## config.mk

```make
export PLATFORM = ihp-sg13g2
export DESIGN_NAME = sdram_port_arbiter_flat
export DESIGN_NICKNAME = d
export VERILOG_FILES = /design/src/rtl/sdram_port_arbiter_if.sv /design/src/rtl/sdram_port_arbiter.sv /design/src/flat_wrapper.sv
export SDC_FILE = /design/constraint.sdc
export NUM_CORES = 1
export LEC_CHECK = 0
export ABC_AREA = 1
export BUFFER_PORTS_ARGS = -buffer_cell sg13g2_buf_2
export CAP_MARGIN = 20
export CORE_MARGIN = 20
export CORE_UTILIZATION = 47
export CTS_BUF_LIST = sg13g2_buf_2
export CTS_CLUSTER_DIAMETER = 30
export DETAILED_ROUTE_END_ITERATION = 10
export PLACE_DENSITY = 0.89
export SLEW_MARGIN = 10
export SYNTH_ARGS = -nofsm -noshare
export SYNTH_HDL_FRONTEND = slang
export SYNTH_SLANG_ARGS = --single-unit
export TNS_END_PERCENT = 50
```

## constraint.sdc

```tcl
create_clock -name SYS_CLK -period 2 [get_ports SYS_CLK]
set_input_delay 0.3 -clock SYS_CLK [delete_from_list [all_inputs] [get_ports SYS_CLK]]
set_output_delay 0.3 -clock SYS_CLK [all_outputs]
set_load 0.03 [all_outputs]
```

## src/rtl/sdram_port_arbiter_if.sv

```systemverilog
// Bus bundle between the two requesters, the arbiter and the single-beat SDRAM controller.
// The arbiter connects through the slave modport; the surrounding logic uses master.
interface sdram_port_arbiter_if #(
  parameter int ADDR_W = 24,
  parameter int DATA_W = 16
);
  logic              p0_valid;
  logic              p0_ready;
  logic              p0_we;
  logic [ADDR_W-1:0] p0_addr;
  logic [DATA_W-1:0] p0_wdata;
  logic              p0_rvalid;
  logic [DATA_W-1:0] p0_rdata;

  logic              p1_valid;
  logic              p1_ready;
  logic              p1_we;
  logic [ADDR_W-1:0] p1_addr;
  logic [DATA_W-1:0] p1_wdata;
  logic              p1_rvalid;
  logic [DATA_W-1:0] p1_rdata;

  logic              ctrl_valid;
  logic              ctrl_ready;
  logic              ctrl_we;
  logic [ADDR_W-1:0] ctrl_addr;
  logic [DATA_W-1:0] ctrl_wdata;
  logic              ctrl_rvalid;
  logic [DATA_W-1:0] ctrl_rdata;
  logic              rsp_orphan;

  modport slave (
    input  p0_valid, p0_we, p0_addr, p0_wdata,
    output p0_ready, p0_rvalid, p0_rdata,
    input  p1_valid, p1_we, p1_addr, p1_wdata,
    output p1_ready, p1_rvalid, p1_rdata,
    output ctrl_valid, ctrl_we, ctrl_addr, ctrl_wdata,
    input  ctrl_ready, ctrl_rvalid, ctrl_rdata,
    output rsp_orphan
  );

  modport master (
    output p0_valid, p0_we, p0_addr, p0_wdata,
    input  p0_ready, p0_rvalid, p0_rdata,
    output p1_valid, p1_we, p1_addr, p1_wdata,
    input  p1_ready, p1_rvalid, p1_rdata,
    input  ctrl_valid, ctrl_we, ctrl_addr, ctrl_wdata,
    output ctrl_ready, ctrl_rvalid, ctrl_rdata,
    input  rsp_orphan
  );
endinterface

```

## src/rtl/sdram_port_arbiter.sv

```systemverilog
// Two-port arbiter in front of a single-beat SDRAM controller with in-order read tag FIFO.
// Define SDRAM_ARB_RR_EN for round-robin arbitration instead of P0 priority with P1 starvation bound.
module sdram_port_arbiter #(
  parameter int ADDR_W        = 24,
  parameter int DATA_W        = 16,
  parameter int RD_FIFO_DEPTH = 8,
  parameter int MAX_WAIT      = 15
) (
  input logic               SYS_CLK,
  input logic               RESET_N,
  sdram_port_arbiter_if.slave bus
);
  localparam int PTR_W = $clog2(RD_FIFO_DEPTH);
  localparam int CNT_W = PTR_W + 1;

  typedef enum logic {IDLE, HOLD} state_t;

  state_t           state_reg, state_next;
  logic             grant_reg, grant_next;
  logic             tag_mem [RD_FIFO_DEPTH];
  logic [PTR_W-1:0] wr_ptr_reg, rd_ptr_reg;
  logic [CNT_W-1:0] count_reg;
  logic             orphan_reg;

  logic [1:0] valid, we_vec, eligible;
  logic       fifo_full, fifo_empty, head;
  logic       win, have_win, active, accept, push, pop;

  assign valid      = {bus.p1_valid, bus.p0_valid};
  assign we_vec     = {bus.p1_we, bus.p0_we};
  assign fifo_empty = (count_reg == '0);
  assign fifo_full  = (count_reg == CNT_W'(RD_FIFO_DEPTH));

  // A read may only compete while there is room for its tag (pre-pop count).
  for (genvar gi = 0; gi < 2; gi++) begin : g_elig
    assign eligible[gi] = valid[gi] && (we_vec[gi] || !fifo_full);
  end

`ifdef SDRAM_ARB_RR_EN
  logic last_reg;
  always_ff @(posedge SYS_CLK or negedge RESET_N) begin
    if (!RESET_N)    last_reg <= 1'b1;
    else if (accept) last_reg <= win;
  end
`else
  localparam int WAIT_W = $clog2(MAX_WAIT + 1);
  logic [WAIT_W-1:0] wait_cnt_reg;
  logic              wait_max;
  assign wait_max = (wait_cnt_reg == WAIT_W'(MAX_WAIT));
  always_ff @(posedge SYS_CLK or negedge RESET_N) begin
    if (!RESET_N)                          wait_cnt_reg <= '0;
    else if (!bus.p1_valid || bus.p1_ready) wait_cnt_reg <= '0;
    else if (!wait_max)                     wait_cnt_reg <= wait_cnt_reg + 1'b1;
  end
`endif

  always_comb begin
    state_next = IDLE;
    grant_next = grant_reg;
    win        = 1'b0;
    have_win   = 1'b0;
    if (state_reg == HOLD) begin
      win      = grant_reg;
      have_win = valid[grant_reg];
    end else begin
`ifdef SDRAM_ARB_RR_EN
      if (&eligible) begin
        win      = ~last_reg;
        have_win = 1'b1;
      end else if (eligible[0]) begin
        have_win = 1'b1;
      end else if (eligible[1]) begin
        win      = 1'b1;
        have_win = 1'b1;
      end
`else
      if (eligible[1] && wait_max) begin
        win      = 1'b1;
        have_win = 1'b1;
      end else if (eligible[0]) begin
        have_win = 1'b1;
      end else if (eligible[1]) begin
        win      = 1'b1;
        have_win = 1'b1;
      end
`endif
    end
    if (have_win && !bus.ctrl_ready) begin
      state_next = HOLD;
      grant_next = win;
    end
  end

  // Outputs are forced low while reset is asserted, even with requests pending.
  assign active = have_win && RESET_N;
  assign accept = active && bus.ctrl_ready;
  assign push   = accept && !bus.ctrl_we;
  assign head   = tag_mem[rd_ptr_reg];
  assign pop    = bus.ctrl_rvalid && !fifo_empty && RESET_N;

  assign bus.ctrl_valid = active;
  assign bus.ctrl_we    = active && (win ? bus.p1_we : bus.p0_we);
  assign bus.ctrl_addr  = active ? (win ? bus.p1_addr : bus.p0_addr) : '0;
  assign bus.ctrl_wdata = active ? (win ? bus.p1_wdata : bus.p0_wdata) : '0;
  assign bus.p0_ready   = accept && !win;
  assign bus.p1_ready   = accept && win;
  assign bus.p0_rvalid  = pop && !head;
  assign bus.p1_rvalid  = pop && head;
  assign bus.p0_rdata   = (pop && !head) ? bus.ctrl_rdata : '0;
  assign bus.p1_rdata   = (pop && head) ? bus.ctrl_rdata : '0;
  assign bus.rsp_orphan = orphan_reg;

  always_ff @(posedge SYS_CLK) begin
    if (push) tag_mem[wr_ptr_reg] <= win;
  end

  always_ff @(posedge SYS_CLK or negedge RESET_N) begin
    if (!RESET_N) begin
      state_reg  <= IDLE;
      grant_reg  <= 1'b0;
      wr_ptr_reg <= '0;
      rd_ptr_reg <= '0;
      count_reg  <= '0;
      orphan_reg <= 1'b0;
    end else begin
      state_reg <= state_next;
      grant_reg <= grant_next;
      if (push) wr_ptr_reg <= wr_ptr_reg + 1'b1;
      if (pop)  rd_ptr_reg <= rd_ptr_reg + 1'b1;
      if (push && !pop)      count_reg <= count_reg + 1'b1;
      else if (pop && !push) count_reg <= count_reg - 1'b1;
      if (bus.ctrl_rvalid && fifo_empty) orphan_reg <= 1'b1;
    end
  end
endmodule

```

## src/flat_wrapper.sv

```systemverilog
// flat-port wrapper written by rule: the top's interface ports become plain ports
module sdram_port_arbiter_flat 
#(
  parameter int ADDR_W        = 24,
  parameter int DATA_W        = 16,
  parameter int RD_FIFO_DEPTH = 8,
  parameter int MAX_WAIT      = 15
)
  (SYS_CLK, RESET_N, bus_p0_valid, bus_p0_we, bus_p0_addr, bus_p0_wdata, bus_p0_ready, bus_p0_rvalid, bus_p0_rdata, bus_p1_valid, bus_p1_we, bus_p1_addr, bus_p1_wdata, bus_p1_ready, bus_p1_rvalid, bus_p1_rdata, bus_ctrl_valid, bus_ctrl_we, bus_ctrl_addr, bus_ctrl_wdata, bus_ctrl_ready, bus_ctrl_rvalid, bus_ctrl_rdata, bus_rsp_orphan);
  sdram_port_arbiter_if #(.ADDR_W(ADDR_W), .DATA_W(DATA_W)) bus_i ();
  input logic SYS_CLK;
  input logic RESET_N;
  input wire logic [$bits(bus_i.p0_valid)-1:0] bus_p0_valid;
  input wire logic [$bits(bus_i.p0_we)-1:0] bus_p0_we;
  input wire logic [$bits(bus_i.p0_addr)-1:0] bus_p0_addr;
  input wire logic [$bits(bus_i.p0_wdata)-1:0] bus_p0_wdata;
  output wire logic [$bits(bus_i.p0_ready)-1:0] bus_p0_ready;
  output wire logic [$bits(bus_i.p0_rvalid)-1:0] bus_p0_rvalid;
  output wire logic [$bits(bus_i.p0_rdata)-1:0] bus_p0_rdata;
  input wire logic [$bits(bus_i.p1_valid)-1:0] bus_p1_valid;
  input wire logic [$bits(bus_i.p1_we)-1:0] bus_p1_we;
  input wire logic [$bits(bus_i.p1_addr)-1:0] bus_p1_addr;
  input wire logic [$bits(bus_i.p1_wdata)-1:0] bus_p1_wdata;
  output wire logic [$bits(bus_i.p1_ready)-1:0] bus_p1_ready;
  output wire logic [$bits(bus_i.p1_rvalid)-1:0] bus_p1_rvalid;
  output wire logic [$bits(bus_i.p1_rdata)-1:0] bus_p1_rdata;
  output wire logic [$bits(bus_i.ctrl_valid)-1:0] bus_ctrl_valid;
  output wire logic [$bits(bus_i.ctrl_we)-1:0] bus_ctrl_we;
  output wire logic [$bits(bus_i.ctrl_addr)-1:0] bus_ctrl_addr;
  output wire logic [$bits(bus_i.ctrl_wdata)-1:0] bus_ctrl_wdata;
  input wire logic [$bits(bus_i.ctrl_ready)-1:0] bus_ctrl_ready;
  input wire logic [$bits(bus_i.ctrl_rvalid)-1:0] bus_ctrl_rvalid;
  input wire logic [$bits(bus_i.ctrl_rdata)-1:0] bus_ctrl_rdata;
  output wire logic [$bits(bus_i.rsp_orphan)-1:0] bus_rsp_orphan;
  assign bus_i.p0_valid = bus_p0_valid;
  assign bus_i.p0_we = bus_p0_we;
  assign bus_i.p0_addr = bus_p0_addr;
  assign bus_i.p0_wdata = bus_p0_wdata;
  assign bus_p0_ready = bus_i.p0_ready;
  assign bus_p0_rvalid = bus_i.p0_rvalid;
  assign bus_p0_rdata = bus_i.p0_rdata;
  assign bus_i.p1_valid = bus_p1_valid;
  assign bus_i.p1_we = bus_p1_we;
  assign bus_i.p1_addr = bus_p1_addr;
  assign bus_i.p1_wdata = bus_p1_wdata;
  assign bus_p1_ready = bus_i.p1_ready;
  assign bus_p1_rvalid = bus_i.p1_rvalid;
  assign bus_p1_rdata = bus_i.p1_rdata;
  assign bus_ctrl_valid = bus_i.ctrl_valid;
  assign bus_ctrl_we = bus_i.ctrl_we;
  assign bus_ctrl_addr = bus_i.ctrl_addr;
  assign bus_ctrl_wdata = bus_i.ctrl_wdata;
  assign bus_i.ctrl_ready = bus_ctrl_ready;
  assign bus_i.ctrl_rvalid = bus_ctrl_rvalid;
  assign bus_i.ctrl_rdata = bus_ctrl_rdata;
  assign bus_rsp_orphan = bus_i.rsp_orphan;
  sdram_port_arbiter #(.ADDR_W(ADDR_W), .DATA_W(DATA_W), .RD_FIFO_DEPTH(RD_FIFO_DEPTH), .MAX_WAIT(MAX_WAIT)) u_core (.SYS_CLK(SYS_CLK), .RESET_N(RESET_N), .bus(bus_i));
endmodule
```

### Word-level counts from Yosys, hierarchy flattened

Memory sizes are Yosys's and may differ from the RTL's.
Cells that the tools add are included.

| word-level totals | value |
|---|---|
| ROM bits | 0 |
| bits in writable memories | 8 |
| memories kept | 1 |
| output and inout port bits | 79 |
| flip-flop bits (word level) | 17 |
| input port bits | 104 |
| latch bits | 0 |

Memories:

| name | depth | bits a word | read ports | clocked after Yosys merged registers in | write ports | RTL line | source |
|---|---|---|---|---|---|---|---|
| u_core.tag_mem | 8 | 1 | 1 | 0 | 1 | sdram_port_arbiter.sv:20 | `logic tag_mem [RD_FIFO_DEPTH];` |

| operators by class | value |
|---|---|
| reductions and logical operators | 31 |
| $mul | 0 |
| bitwise gates (word level) | 0 |
| $add $sub $neg | 5 |
| eq/ne operators | 3 |
| muxes and demuxes | 23 |
| shifts and indexed selects | 0 |
| div/mod/pow operators | 0 |
| magnitude comparators | 1 |

Operators with widths:

| operator | count |
|---|---|
| 16-bit 2-to-1 mux | 4 |
| 24-bit 2-to-1 mux | 2 |
| 1-bit logical AND | 17 |
| 4-bit 2-to-1 mux | 4 |
| 1-bit 2-to-1 mux | 13 |
| 1-bit zero test | 9 |
| 4-bit by 1-bit adder with 4-bit output, second input constant | 2 |
| 4-bit == test, second input constant | 2 |
| 3-bit by 1-bit adder with 3-bit output, second input constant | 2 |
| 4-bit zero test | 1 |
| 4-bit by 1-bit subtractor with 4-bit output, second input constant | 1 |
| 1-bit logical OR | 3 |
| 1-bit by 2-bit less-than comparator with 1-bit output, second input constant | 1 |
| 2-bit != test, second input constant | 1 |
| 2-bit nonzero test | 1 |

### Depth between registers and ports, before layout

Gate-level depths: netlist of run 1.

| logic depth | value |
|---|---|
| depth in word-level cells | 16 |
| depth in mapped cells | 16 |
| depth with buffers taken out | 16 |

### Worst setup path after synthesis of run 1

Ideal clock, no wire load.

| timing | value |
|---|---|
| kind | register to output |
| start point | register u_core.count_reg[2] |
| end point | output bus_p1_rdata[10] |
| arrival | 1.296 ns |
| path buffers | 1 |
| data required time | 1.700 ns |
| setup slack | 0.404 ns |
| cell stages (with the launch flop) | 8 |
| cells stage by stage | dfrbpq_1 inv_2 nand3_1 nand3_1 nor2_1 inv_1 buf_1 nor2_1 |

| on the way | value |
|---|---|
| cells in the longest elaborated chain, start to end | 6 |

RTL lines:

| element | RTL line | source |
|---|---|---|
| from (decl) | sdram_port_arbiter.sv:22 | `logic [CNT_W-1:0] count_reg;` |
| from (signal assigned) | sdram_port_arbiter.sv:130 | `if (push && !pop) count_reg <= count_reg + 1'b1;` |
| from (signal assigned) | sdram_port_arbiter.sv:131 | `else if (pop && !push) count_reg <= count_reg - 1'b1;` |
| 4-bit zero test | sdram_port_arbiter.sv:31 | `assign fifo_empty = (count_reg == '0);` |
| 1-bit zero test | sdram_port_arbiter.sv:99 | `assign pop = bus.ctrl_rvalid && !fifo_empty && RESET_N;` |
| 1-bit logical AND (2 in series) | sdram_port_arbiter.sv:99 |  |
| 1-bit logical AND | n/a |  |
| via bus_p1_rvalid | flat_wrapper.sv:25 | `output wire logic [$bits(bus_i.p1_rvalid)-1:0] bus_p1_rvalid;` |
| 16-bit 2-to-1 mux | sdram_port_arbiter.sv:110 | `assign bus.p1_rdata = (pop && head) ? bus.ctrl_rdata : '0;` |
| to (decl) | flat_wrapper.sv:26 | `output wire logic [$bits(bus_i.p1_rdata)-1:0] bus_p1_rdata;` |

The timed path passes the listed nets, and every way through them passes these cells.

### Final worst setup path of run 1

| timing | value |
|---|---|
| start point | register u_core.count_reg[1] |
| end point | output bus_ctrl_wdata[15] |

| on the way | value |
|---|---|
| cells in the longest elaborated chain, start to end | 10 |
| elaborated cells between the ends (all ways) | 17 |
| those cells by class | eq/ne (1); mux (9); reduce/logical (7) |

RTL lines:

| element | RTL line | source |
|---|---|---|
| 4-bit == test (*) | sdram_port_arbiter.sv:32 | `assign fifo_full = (count_reg == CNT_W'(RD_FIFO_DEPTH));` |
| 1-bit zero test (*) | sdram_port_arbiter.sv:36 | `assign eligible[gi] = valid[gi] && (we_vec[gi] \|\| !fifo_full);` |
| 1-bit logical OR | sdram_port_arbiter.sv:36 |  |
| 1-bit logical AND | sdram_port_arbiter.sv:36 |  |
| 1-bit 2-to-1 mux | sdram_port_arbiter.sv:82 | `end else if (eligible[1]) begin` |
| 1-bit 2-to-1 mux | sdram_port_arbiter.sv:80 | `end else if (eligible[0]) begin` |
| 1-bit 2-to-1 mux | sdram_port_arbiter.sv:77 | `if (eligible[1] && wait_max) begin` |
| 1-bit 2-to-1 mux | sdram_port_arbiter.sv:62 | `if (state_reg == HOLD) begin` |
| 16-bit 2-to-1 mux / 1-bit logical AND (equally long branches) | sdram_port_arbiter.sv:104, sdram_port_arbiter.sv:95 |  |
| 16-bit 2-to-1 mux (*) | sdram_port_arbiter.sv:104 | `assign bus.ctrl_wdata = active ? (win ? bus.p1_wdata : bus.p0_wdata) : '0;` |
| to (decl) | flat_wrapper.sv:30 | `output wire logic [$bits(bus_i.ctrl_wdata)-1:0] bus_ctrl_wdata;` |

Every way passes the cells marked *; elsewhere a longest branch is shown, timed or not.

==> impl_metrics.env, run 1 <==
export IMPL_cts_htree_levels=2
export IMPL_required_ns=1.70
export IMPL_dr_pass1_iters=4
export IMPL_status="complete, no violations"
export IMPL_p_int_mw=1.364
export IMPL_initial_utilization_pct=49.30
export IMPL_largest_reg_flops=8
export IMPL_finalSetupViolCount=0
export IMPL_p_clk_share_pct=7.0
export IMPL_layout_common_cells="buf_2 (190), inv_1 (87), o21ai_1 (53), a21oi_1 (47), nor2_1 (40)"
export IMPL_slew_headroom_pct=90.78
export IMPL_seq_power_share_pct=45.6
export IMPL_path_clk_slew_ns=0.08
export IMPL_sw_frac_of_total_pct=39.20
export IMPL_endpoint_kind="primary output"
export IMPL_wl_per_cell_microns=22.11
export IMPL_hp_class="input port to register"
export IMPL_die_area_sq_mm=0.01715
export IMPL_tns_ns=0
export IMPL_drv_cap=0
export IMPL_crit_fanout=8
export IMPL_synth_area_sq_mm=0.003888
export IMPL_p_leak_nw=170.4
export IMPL_start_kind="register"
export IMPL_detail_route_vias_per_cell=5.061
export IMPL_synth_avg_cell_area_sq_um=10.83
export IMPL_cp_data_arrival_time_ns=1.52
export IMPL_syn_to_final_growth_pct=48.62
export IMPL_drtIter0Drc=177
export IMPL_ys_ff_latch=25
export IMPL_row_count=23
export IMPL_cts_buffer_depth=2
export IMPL_final_nets=676
export IMPL_skew_ns=0.007636
export IMPL_syn_inst=359
export IMPL_ys_warn_count=1
export IMPL_fin_crit_sh_pct=91.18
export IMPL_die_w_microns=131.0
export IMPL_grt_pass1_wl_microns=18380
export IMPL_cts_buffers=5
export IMPL_period_minus_slack_ns=1.824
export IMPL_ir_worst_vdd_mv=4.907
export IMPL_root_buffer="buf_2"
export IMPL_coreArea_sq_mm=0.007887
export IMPL_drtAntennaViolNets=0
export IMPL_wl_microns=12670
export IMPL_final_area_sq_mm=0.005779
export IMPL_grt_util_all_layers_pct=9.664
export IMPL_die_h_microns=131.0
export IMPL_drcViolationCount=0
export IMPL_cts_tree="done"
export IMPL_rsz0062_at_grt="false"
export IMPL_n_tap_cell=0
export IMPL_timing_fmax_mhz=548.3
export IMPL_gp_congestion=0.6477
export IMPL_antenna_found_initial=0
export IMPL_criticalPathCategory="register to primary output"
export IMPL_grt_max_degree=9
export IMPL_final_common_cell="buf_2"
export IMPL_cts_sinks=25
export IMPL_hpwl_microns=11350
export IMPL_slew_violations=0
export IMPL_drive_gt1_share_pct=36.65
export IMPL_ys_seq_area_share_pct=31.50
export IMPL_hold_viol_final=0
export IMPL_fanout_violations=0
export IMPL_diodes=0
export IMPL_grt_overflow=0
export IMPL_placed_area_sq_mm=0.005706
export IMPL_postCtsSetupBuffers=0
export IMPL_synthDistinctLibCells=22
export IMPL_combPwrFrac_pct=47.3
export IMPL_insertion_delay_ns=0.20
export IMPL_cellPowerDensity_mw_per_mm2=388.2
export IMPL_tightest_slew_ns=0.2313
export IMPL_io_buffers=182
export IMPL_power_mw=2.244
export IMPL_grt_pass1_vias=2700
export IMPL_route_vias_total=2900
export IMPL_p_sw_uw=879.5
export IMPL_io_pins=183
[layout make-up]
class / count / area (sq um)
tie cells: 8 / 58.06
clock buffers: 5 / 45.36
clock inverters: 3 / 16.33
flip-flops and latches: 25 / 1225
repair buffers: 215 / 1896
fillers: 394 / 2108
inverters: 87 / 479.0
multi-input cells: 230 / 2059
[synth_stat cells]
library cell	number	area share [%]
nand2b_1	6	1.4
a21oi_1	48	11
tiehi	1	0.19
nand2_1	32	6.0
a21oi_2	2	0.75
nand2_2	6	1.7
xnor2_1	7	2.6
buf_4	1	0.37
nor2b_2	1	0.33
dfrbpq_1	25	31
nor3_2	1	0.42
buf_1	15	2.8
nor2_2	6	1.7
nand4_1	4	1.1
nor2b_1	3	0.70
xor2_1	1	0.37
o21ai_1	53	12
nand3b_1	1	0.33
nand3_1	19	4.4
inv_1	84	12
inv_2	3	0.56
nor2_1	40	7.5
[critical path: stages (launching register included)]
cell and delay (ns):
dfrbpq_1 0.23, nor2_2 0.09, nand4_1 0.15, nand3_1 0.09, nand2_2 0.06, nand2_2 0.07, buf_1 0.14, buf_1 0.18
o21ai_1 0.09, a21oi_1 0.09, buf_2 0.13
[through the flow]
step,util [%],hold WS [ns],instances,setup slack [ns]
detailed placement,72.35,0.2830,565,0.2494
global placement,72.35,0.2751,565,0.2983
CTS,73.13,0.2315,573,0.1022
floorplan,-,0.2657,366,0.4037
finish,73.27,0.2403,573,0.1763
global route,73.27,0.2216,573,0.007018
[routing by layer]
| layer | global-route usage, % | routed length (microns) |
|---|---|---|
| Metal2 | 25.07 | 6939 |
| Metal3 | 14.89 | 5475 |
| Metal5 | 0 | 0 |
| Metal4 | 0 | 254 |
[what timing repair did]
item / 4_1_cts / 5_1_grt
hold endpoints to repair: 0 / 0
gates resized for setup: 0 / 4
setup endpoints to repair: 0 / 24
hold buffers: 0 / 0
[power groups by stage]
stage | Sequential (mW) | Combinational, mW | Clock (mW)
finish | 1.02 | 1.06 | 0.158
global route | 1.03 | 1.16 | 0.175
CTS | 1.02 | 1.06 | 0.160
detailed placement | 1.04 | 1.05 | 0
global placement | 1.03 | 1.02 | 0
floorplan | 1.01 | 0.692 | 0
[path summary, 6_finish.rpt]
kind / from / endpoint / slack [ns] / depth (start not counted)
worst min register to register: u_core.tag_mem[4] / u_core.tag_mem[4] / 0.30 / 2
max in group asynchronous: RESET_N / u_core.wr_ptr_reg[1] / 1.42 / 2
worst max-delay path: u_core.count_reg[1] / bus_ctrl_wdata[15] / 0.18 / 10
worst max register to register: u_core.count_reg[1] / u_core.count_reg[1] / 0.48 / 13
worst min-delay path: bus_ctrl_ready / u_core.state_reg / 0.24 / 2
min in group asynchronous: RESET_N / u_core.rd_ptr_reg[2] / 0.28 / 1
[kinds of logic (layout without fill, tap and decap cells)]
logic type | count (synthesis) | count (layout) | synth area share, %
simple gates | 119 | 119 | 25.52
compound gates | 103 | 103 | 24.31
buf+inv | 103 | 310 | 15.49
flops | 25 | 25 | 31.50
xor+xnor | 8 | 8 | 2.986
other cells | 1 | 8 | 0.1867
Power figures use the tool's default switching activity.
==> run 2, diff against run 1 <==
ABC_AREA = default   (was 1)
CORE_MARGIN = default   (was 20)
==> run 2 against run 1 <==
Synthesized cell count down 14%. Utilization up 0.57 points. Global-route usage up 0.59 points. First-iteration DRC count down 27%. Highest routed layer unchanged. Fmax down 2.3%. Sequential power about the same.
==> impl_metrics.env, run 2 <==
export IMPL_final_nets=624
export IMPL_wl_metal4_microns=481
export IMPL_crit_slowest_cell="dfrbpq_1"
export IMPL_use_metal2_pct=26.20
export IMPL_final_common_cell="buf_2"
export IMPL_route_metal3_wl_microns=5524
export IMPL_drive_gt1_share_pct=40.12
export IMPL_synth_largest_area_cell="dfrbpq_1"
export IMPL_rrSetupSlack_ns=0.33
export IMPL_cellPowerDensity_mw_per_mm2=372.6
export IMPL_tns_ns=0
export IMPL_slew_headroom_pct=89.30
export IMPL_criticalPathCategory="register to primary output"
export IMPL_cp_data_arrival_time_ns=1.57
export IMPL_r2r_start="u_core.wait_cnt_reg[1]"
export IMPL_drcViolationCount=0
export IMPL_grt_pass1_vias=2682
export IMPL_row_count=23
export IMPL_grt_pass1_wl_microns=18210
export IMPL_p_leak_nw=168.1
export IMPL_synth_avg_cell_area_sq_um=12.50
export IMPL_reg2regPathDepth=9
export IMPL_crit_start="u_core.state_reg"
export IMPL_hold_viol_final=0
export IMPL_die_area_sq_mm=0.01575
export IMPL_syn_to_final_growth_pct=50.47
export IMPL_cts_htree_levels=2
export IMPL_detail_route_vias_per_cell=5.417
export IMPL_rsz0062_at_grt="false"
export IMPL_antenna_found_initial=0
export IMPL_root_buffer="buf_2"
export IMPL_largest_reg_flops=8
export IMPL_holdPathStages=3
export IMPL_synth_top_area_share_pct=31.81
export IMPL_crit_cells=8
export IMPL_tightest_slew_ns=0.2683
export IMPL_path_clk_slew_ns=0.08
export IMPL_cpPeakStageDelay_ns=0.22
export IMPL_hold_ws_ns=0.2757
export IMPL_ys_warn_count=1
export IMPL_path_common_cell="buf_2"
export IMPL_io_pins=183
export IMPL_timing_fmax_mhz=536.0
export IMPL_crit_fanout=8
export IMPL_yosysMostFrequentCell="nand2_1"
export IMPL_drv_cap=0
export IMPL_coreArea_sq_mm=0.007845
export IMPL_wl_per_cell_microns=23.90
export IMPL_cts_buffers=5
export IMPL_drtIter0Drc=130
export IMPL_power_mw=2.159
export IMPL_ys_seq_area_share_pct=31.81
export IMPL_ys_ff_latch=25
export IMPL_n_tap_cell=0
export IMPL_io_buffers=182
export IMPL_r2r_end="u_core.count_reg[1]"
export IMPL_dr_pass1_iters=4
export IMPL_grt_overflow=0
export IMPL_ir_worst_vdd_mv=3.089
export IMPL_initial_utilization_pct=49.07
export IMPL_cp_num_buf_inv=3
export IMPL_cts_sinks=25
export IMPL_endpoint_kind="primary output"
export IMPL_wl_microns=12450
export IMPL_holdBufCountCts=0
export IMPL_n_fill_cell=381
export IMPL_layout_common_cells="buf_2 (197), nand2_1 (88), a21oi_1 (46), and2_1 (35), buf_1 (26)"
export IMPL_ys_top_cells_by_count="nand2_1 (89), a21oi_1 (47), and2_1 (35), dfrbpq_1 (25), buf_1 (18)"
export IMPL_slew_violations=0
export IMPL_wl_metal2_microns=6445
export IMPL_fin_crit_sh_pct=93.29
export IMPL_syn_inst=308
export IMPL_top_usage_layer="Metal2"
export IMPL_finalSetupViolCount=0
export IMPL_hp_class="input port to register"
export IMPL_die_h_microns=125.5
export IMPL_cp_top_family="buffers and inverters"
export IMPL_die_w_microns=125.5
export IMPL_skew_ns=0.007019
export IMPL_use_metal4_pct=0.1811
export IMPL_synth_area_sq_mm=0.003850
export IMPL_insertion_delay_ns=0.21
export IMPL_post_route_util_pct=73.84
export IMPL_period_minus_slack_ns=1.866
export IMPL_diodes=0
export IMPL_fanout_violations=0
export IMPL_cts_tree="done"
export IMPL_hpwl_microns=10690
export IMPL_gp_congestion=0.6540
export IMPL_route_vias_total=2822
export IMPL_synthFlopType="dfrbpq_1"
export IMPL_status="complete, no violations"
export IMPL_hold_start="bus_ctrl_rvalid"
export IMPL_synthDistinctLibCells=27
export IMPL_yosys_top_cells_area="dfrbpq_1 (32%), nand2_1 (17%), a21oi_1 (11%)"
export IMPL_grt_max_degree=9
export IMPL_cts_buffer_depth=2
export IMPL_path_cells="and2_1 > mux2_1 > a22oi_1 > nand2b_1 > buf_2 > buf_1 > a21oi_1 > buf_2"
export IMPL_drtAntennaViolNets=0
export IMPL_start_kind="register"
export IMPL_required_ns=1.70
export IMPL_gr_usage_metal3_pct=15.93
export IMPL_worstHoldEndpoint="u_core.bus.rsp_orphan"
export IMPL_grt_util_all_layers_pct=10.26
## run 2: kinds of logic after synthesis
kind of cell	Yosys count	share of synthesized area, %
AO/OA/AOI/OAI	57	13.81
XOR/XNOR	9	3.393
buffers and inverters	32	6.268
flip-flops	25	31.81
multiplexers	15	8.106
other	1	0.1885
AND/OR/NAND/NOR	169	36.43
## run 2: through the flow
stage / cells / cell area (sq um) / setup slack [ns]
3_3_place_gp: 506 / 5637 / 0.2872
3_5_place_dp: 506 / 5637 / 0.2443
2_1_floorplan: 315 / 3901 / 0.3781
5_1_grt: 521 / 5793 / 0.01002
6_report: 521 / 5793 / 0.1342
4_1_cts: 514 / 5699 / 0.003552
## run 2: worst max-delay path by stage
stage / endpoint / slack, ns
after global routing: bus_ctrl_wdata[11] / 0.01
after global placement: bus_ctrl_addr[16] / 0.29
after floorplan: bus_ctrl_addr[22] / 0.38
after detailed placement: bus_ctrl_addr[9] / 0.24
after CTS: bus_ctrl_addr[20] / 0.004
final: bus_ctrl_wdata[14] / 0.13
## run 2: repair_timing
| action | CTS | global route |
|---|---|---|
| endpoints found under the setup margin | 0 | 38 |
| resized for setup | 0 | 15 |
| setup buffers | 0 | 7 |
## run 2: worst register-to-register path, stage delays in order, from the launching register on
cell and delay (ns):
dfrbpq_1 0.24, nand2_1 0.11, o21ai_1 0.13, buf_1 0.11, mux2_1 0.11, a21o_1 0.16
nand3_1 0.27, buf_1 0.16, mux2_1 0.15, xnor2_1 0.09
## run 2: final cells by class
cell class	instances	area [sq um]	share of cell area [%]
repair buffers	221	2001	34.54
multi-input cells	250	2388	41.22
clock buffers	5	45.36	0.7830
clock inverters	3	16.33	0.2819
flip-flops and latches	25	1230	21.23
inverters	9	54.43	0.9396
tie cells	8	58.06	1.002
## run 2: per-layer routing
layer	vias up	share of wire (%)
Metal5	-	0
Metal4	0	3.9
Metal3	110	44
Metal2	1261	52
Metal1	1451	-
## run 2: power by group
group          switching (mW)  internal, mW  total (mW)
combinational           0.529         0.442       0.971
sequential              0.118         0.908        1.03
clock                   0.106        0.0549       0.161
==> run 3, diff against run 2 <==
PLACE_DENSITY = 0.91   (was 0.89)
==> run 3 against run 2 <==
Non-clock buffer count is 4 lower. Fmax decreased by 2.6%. Sequential share of layout area up 0.30 points. Clock skew is 0.0034 ns higher. Die area is the same. Clock power is essentially flat. Flip-flop and latch count did not move. Via count down 2.4%. Highest routed layer unchanged.
==> impl_metrics.env, run 3 (synthesized netlist as in run 2, its figures left out) <==
export IMPL_hold_viol_final=0
export IMPL_grt_max_degree=9
export IMPL_crit_fanout=8
export IMPL_cts_buffers=5
export IMPL_criticalPathCategory="register to primary output"
export IMPL_hpwl_microns=10610
export IMPL_endpoint_kind="primary output"
export IMPL_placed_area_sq_mm=0.005597
export IMPL_p_leak_nw=174.8
export IMPL_required_ns=1.70
export IMPL_cts_sinks=25
export IMPL_die_area_sq_mm=0.01575
export IMPL_drtAntennaViolNets=0
export IMPL_wl_metal4_microns=310
export IMPL_tns_ns=0
export IMPL_insertion_delay_ns=0.21
export IMPL_gp_congestion=0.6471
export IMPL_timing_fmax_mhz=522.2
export IMPL_rsz0062_at_grt="true"
export IMPL_largest_reg_flops=8
export IMPL_cpPeakStageDelay_ns=0.24
export IMPL_final_nets=620
export IMPL_tightest_slew_ns=0.2253
export IMPL_grt_pass1_vias=2666
export IMPL_die_w_microns=125.5
export IMPL_grt_pass1_wl_microns=17720
export IMPL_finalSetupViolCount=0
export IMPL_diodes=0
export IMPL_row_count=23
export IMPL_fanout_violations=0
export IMPL_path_clk_slew_ns=0.07
export IMPL_die_h_microns=125.5
export IMPL_crit_slowest_cell="dfrbpq_2"
export IMPL_path_cells="nor3_2 > nand3b_1 > buf_1 > nand2_1 > inv_1 > a21oi_2 > buf_1 > nand2_1 > a21oi_1 > buf_2"
export IMPL_drcViolationCount=0
export IMPL_cts_htree_levels=2
export IMPL_wl_metal2_microns=6492
export IMPL_drv_cap=0
export IMPL_final_area_sq_mm=0.005730
export IMPL_rrSetupSlack_ns=0.44
export IMPL_status="complete, no violations"
export IMPL_initial_utilization_pct=49.07
export IMPL_detail_route_vias_per_cell=5.329
export IMPL_io_buffers=182
export IMPL_n_tap_cell=0
export IMPL_drtIter0Drc=163
export IMPL_skew_ns=0.01041
export IMPL_hp_class="input port to register"
export IMPL_layout_common_cells="buf_2 (191), nand2_1 (89), a21oi_1 (46), and2_1 (35), buf_1 (28)"
export IMPL_grt_util_all_layers_pct=10.01
export IMPL_layout_setup_ws_ns=0.08502
export IMPL_ir_worst_vdd_mv=7.681
export IMPL_period_minus_slack_ns=1.915
export IMPL_dp_slack_ns=0.1776
export IMPL_cp_data_arrival_time_ns=1.61
export IMPL_antenna_found_initial=0
export IMPL_coreArea_sq_mm=0.007845
export IMPL_route_metal3_wl_microns=5507
export IMPL_cts_buffer_depth=2
export IMPL_dr_max_layer_used="Metal4"
export IMPL_start_kind="register"
export IMPL_slew_violations=0
export IMPL_root_buffer="buf_2"
export IMPL_cts_tree="done"
export IMPL_wl_per_cell_microns=23.81
export IMPL_io_pins=183
export IMPL_fin_crit_sh_pct=95.75
export IMPL_syn_to_final_growth_pct=48.82
export IMPL_slew_headroom_pct=91.02
export IMPL_final_common_cell="buf_2"
export IMPL_grt_overflow=0
export IMPL_dr_pass1_iters=4
export IMPL_wl_microns=12310
export IMPL_cellPowerDensity_mw_per_mm2=370.3
export IMPL_drive_gt1_share_pct=39.46
export IMPL_route_vias_total=2755
run 3: changes by cell type in the layout (fill, tap and decap cells not counted), sizes merged:
cell,previous run,this run
buf,226,222
run 3: path summary, 6_finish.rpt:
check | from | endpoint | depth (start not counted)
worst min register to register | u_core.bus.rsp_orphan | u_core.bus.rsp_orphan | 2
max in group asynchronous | RESET_N | u_core.grant_reg | 3
worst max register to register | u_core.state_reg | u_core.count_reg[1] | 9
min in group asynchronous | RESET_N | u_core.bus.rsp_orphan | 1
worst max-delay path | u_core.count_reg[1] | bus_ctrl_wdata[14] | 10
worst min-delay path | bus_ctrl_ready | u_core.state_reg | 2
run 3: area by class of cell:
| cell class | instances | area [sq um] |
|---|---|---|
| Timing Repair Buffer | 217 | 1934 |
| Sequential cell | 25 | 1234 |
| Tie cell | 8 | 58.06 |
| Inverter | 9 | 54.43 |
| Clock buffer | 5 | 45.36 |
| Fill cell | 374 | 2116 |
| Clock inverter | 3 | 16.33 |
| Multi-Input combinational cell | 250 | 2388 |
run 3: timing repair:
action	4_1_cts	5_1_grt
gates resized for setup	0	17
pin swaps	1	5
setup endpoints to repair	5	39
cloned	0	0
hold buffers	0	0
setup buffers	1	2
run 3: power breakdown:
group / switching [mW] / internal [mW]
logic: 0.518 / 0.423
registers: 0.112 / 0.909
clock network: 0.105 / 0.0548
run 3: through the flow:
| step | hold WS, ns | power (mW) | util (%) | instances |
|---|---|---|---|---|
| 5_1_grt | 0.2785 | 2.227 | 73.03 | 517 |
| 3_5_place_dp | 0.2738 | 1.945 | 71.35 | 506 |
| 2_1_floorplan | 0.2681 | 1.622 | - | 315 |
| 3_3_place_gp | 0.2679 | 1.916 | 71.35 | 506 |
| 4_1_cts | 0.2770 | 2.100 | 72.22 | 515 |
| 6_report | 0.2826 | 2.122 | 73.03 | 517 |
run 3: worst max-delay path: cells and delay by family (launching register included):
family,cells,cell delay [ns]
DFF,1,0.24
and+or+nand+nor,4,0.42
buffers and inverters,4,0.51
AOI/OAI and AO/OA,2,0.24
run 3: layer usage:
layer / track usage [%] / up-vias
Metal1: - / 1440
Metal2: 25.57 / 1247
Metal3: 15.68 / 68
Metal4: 0 / 0
Metal5: 0 / -
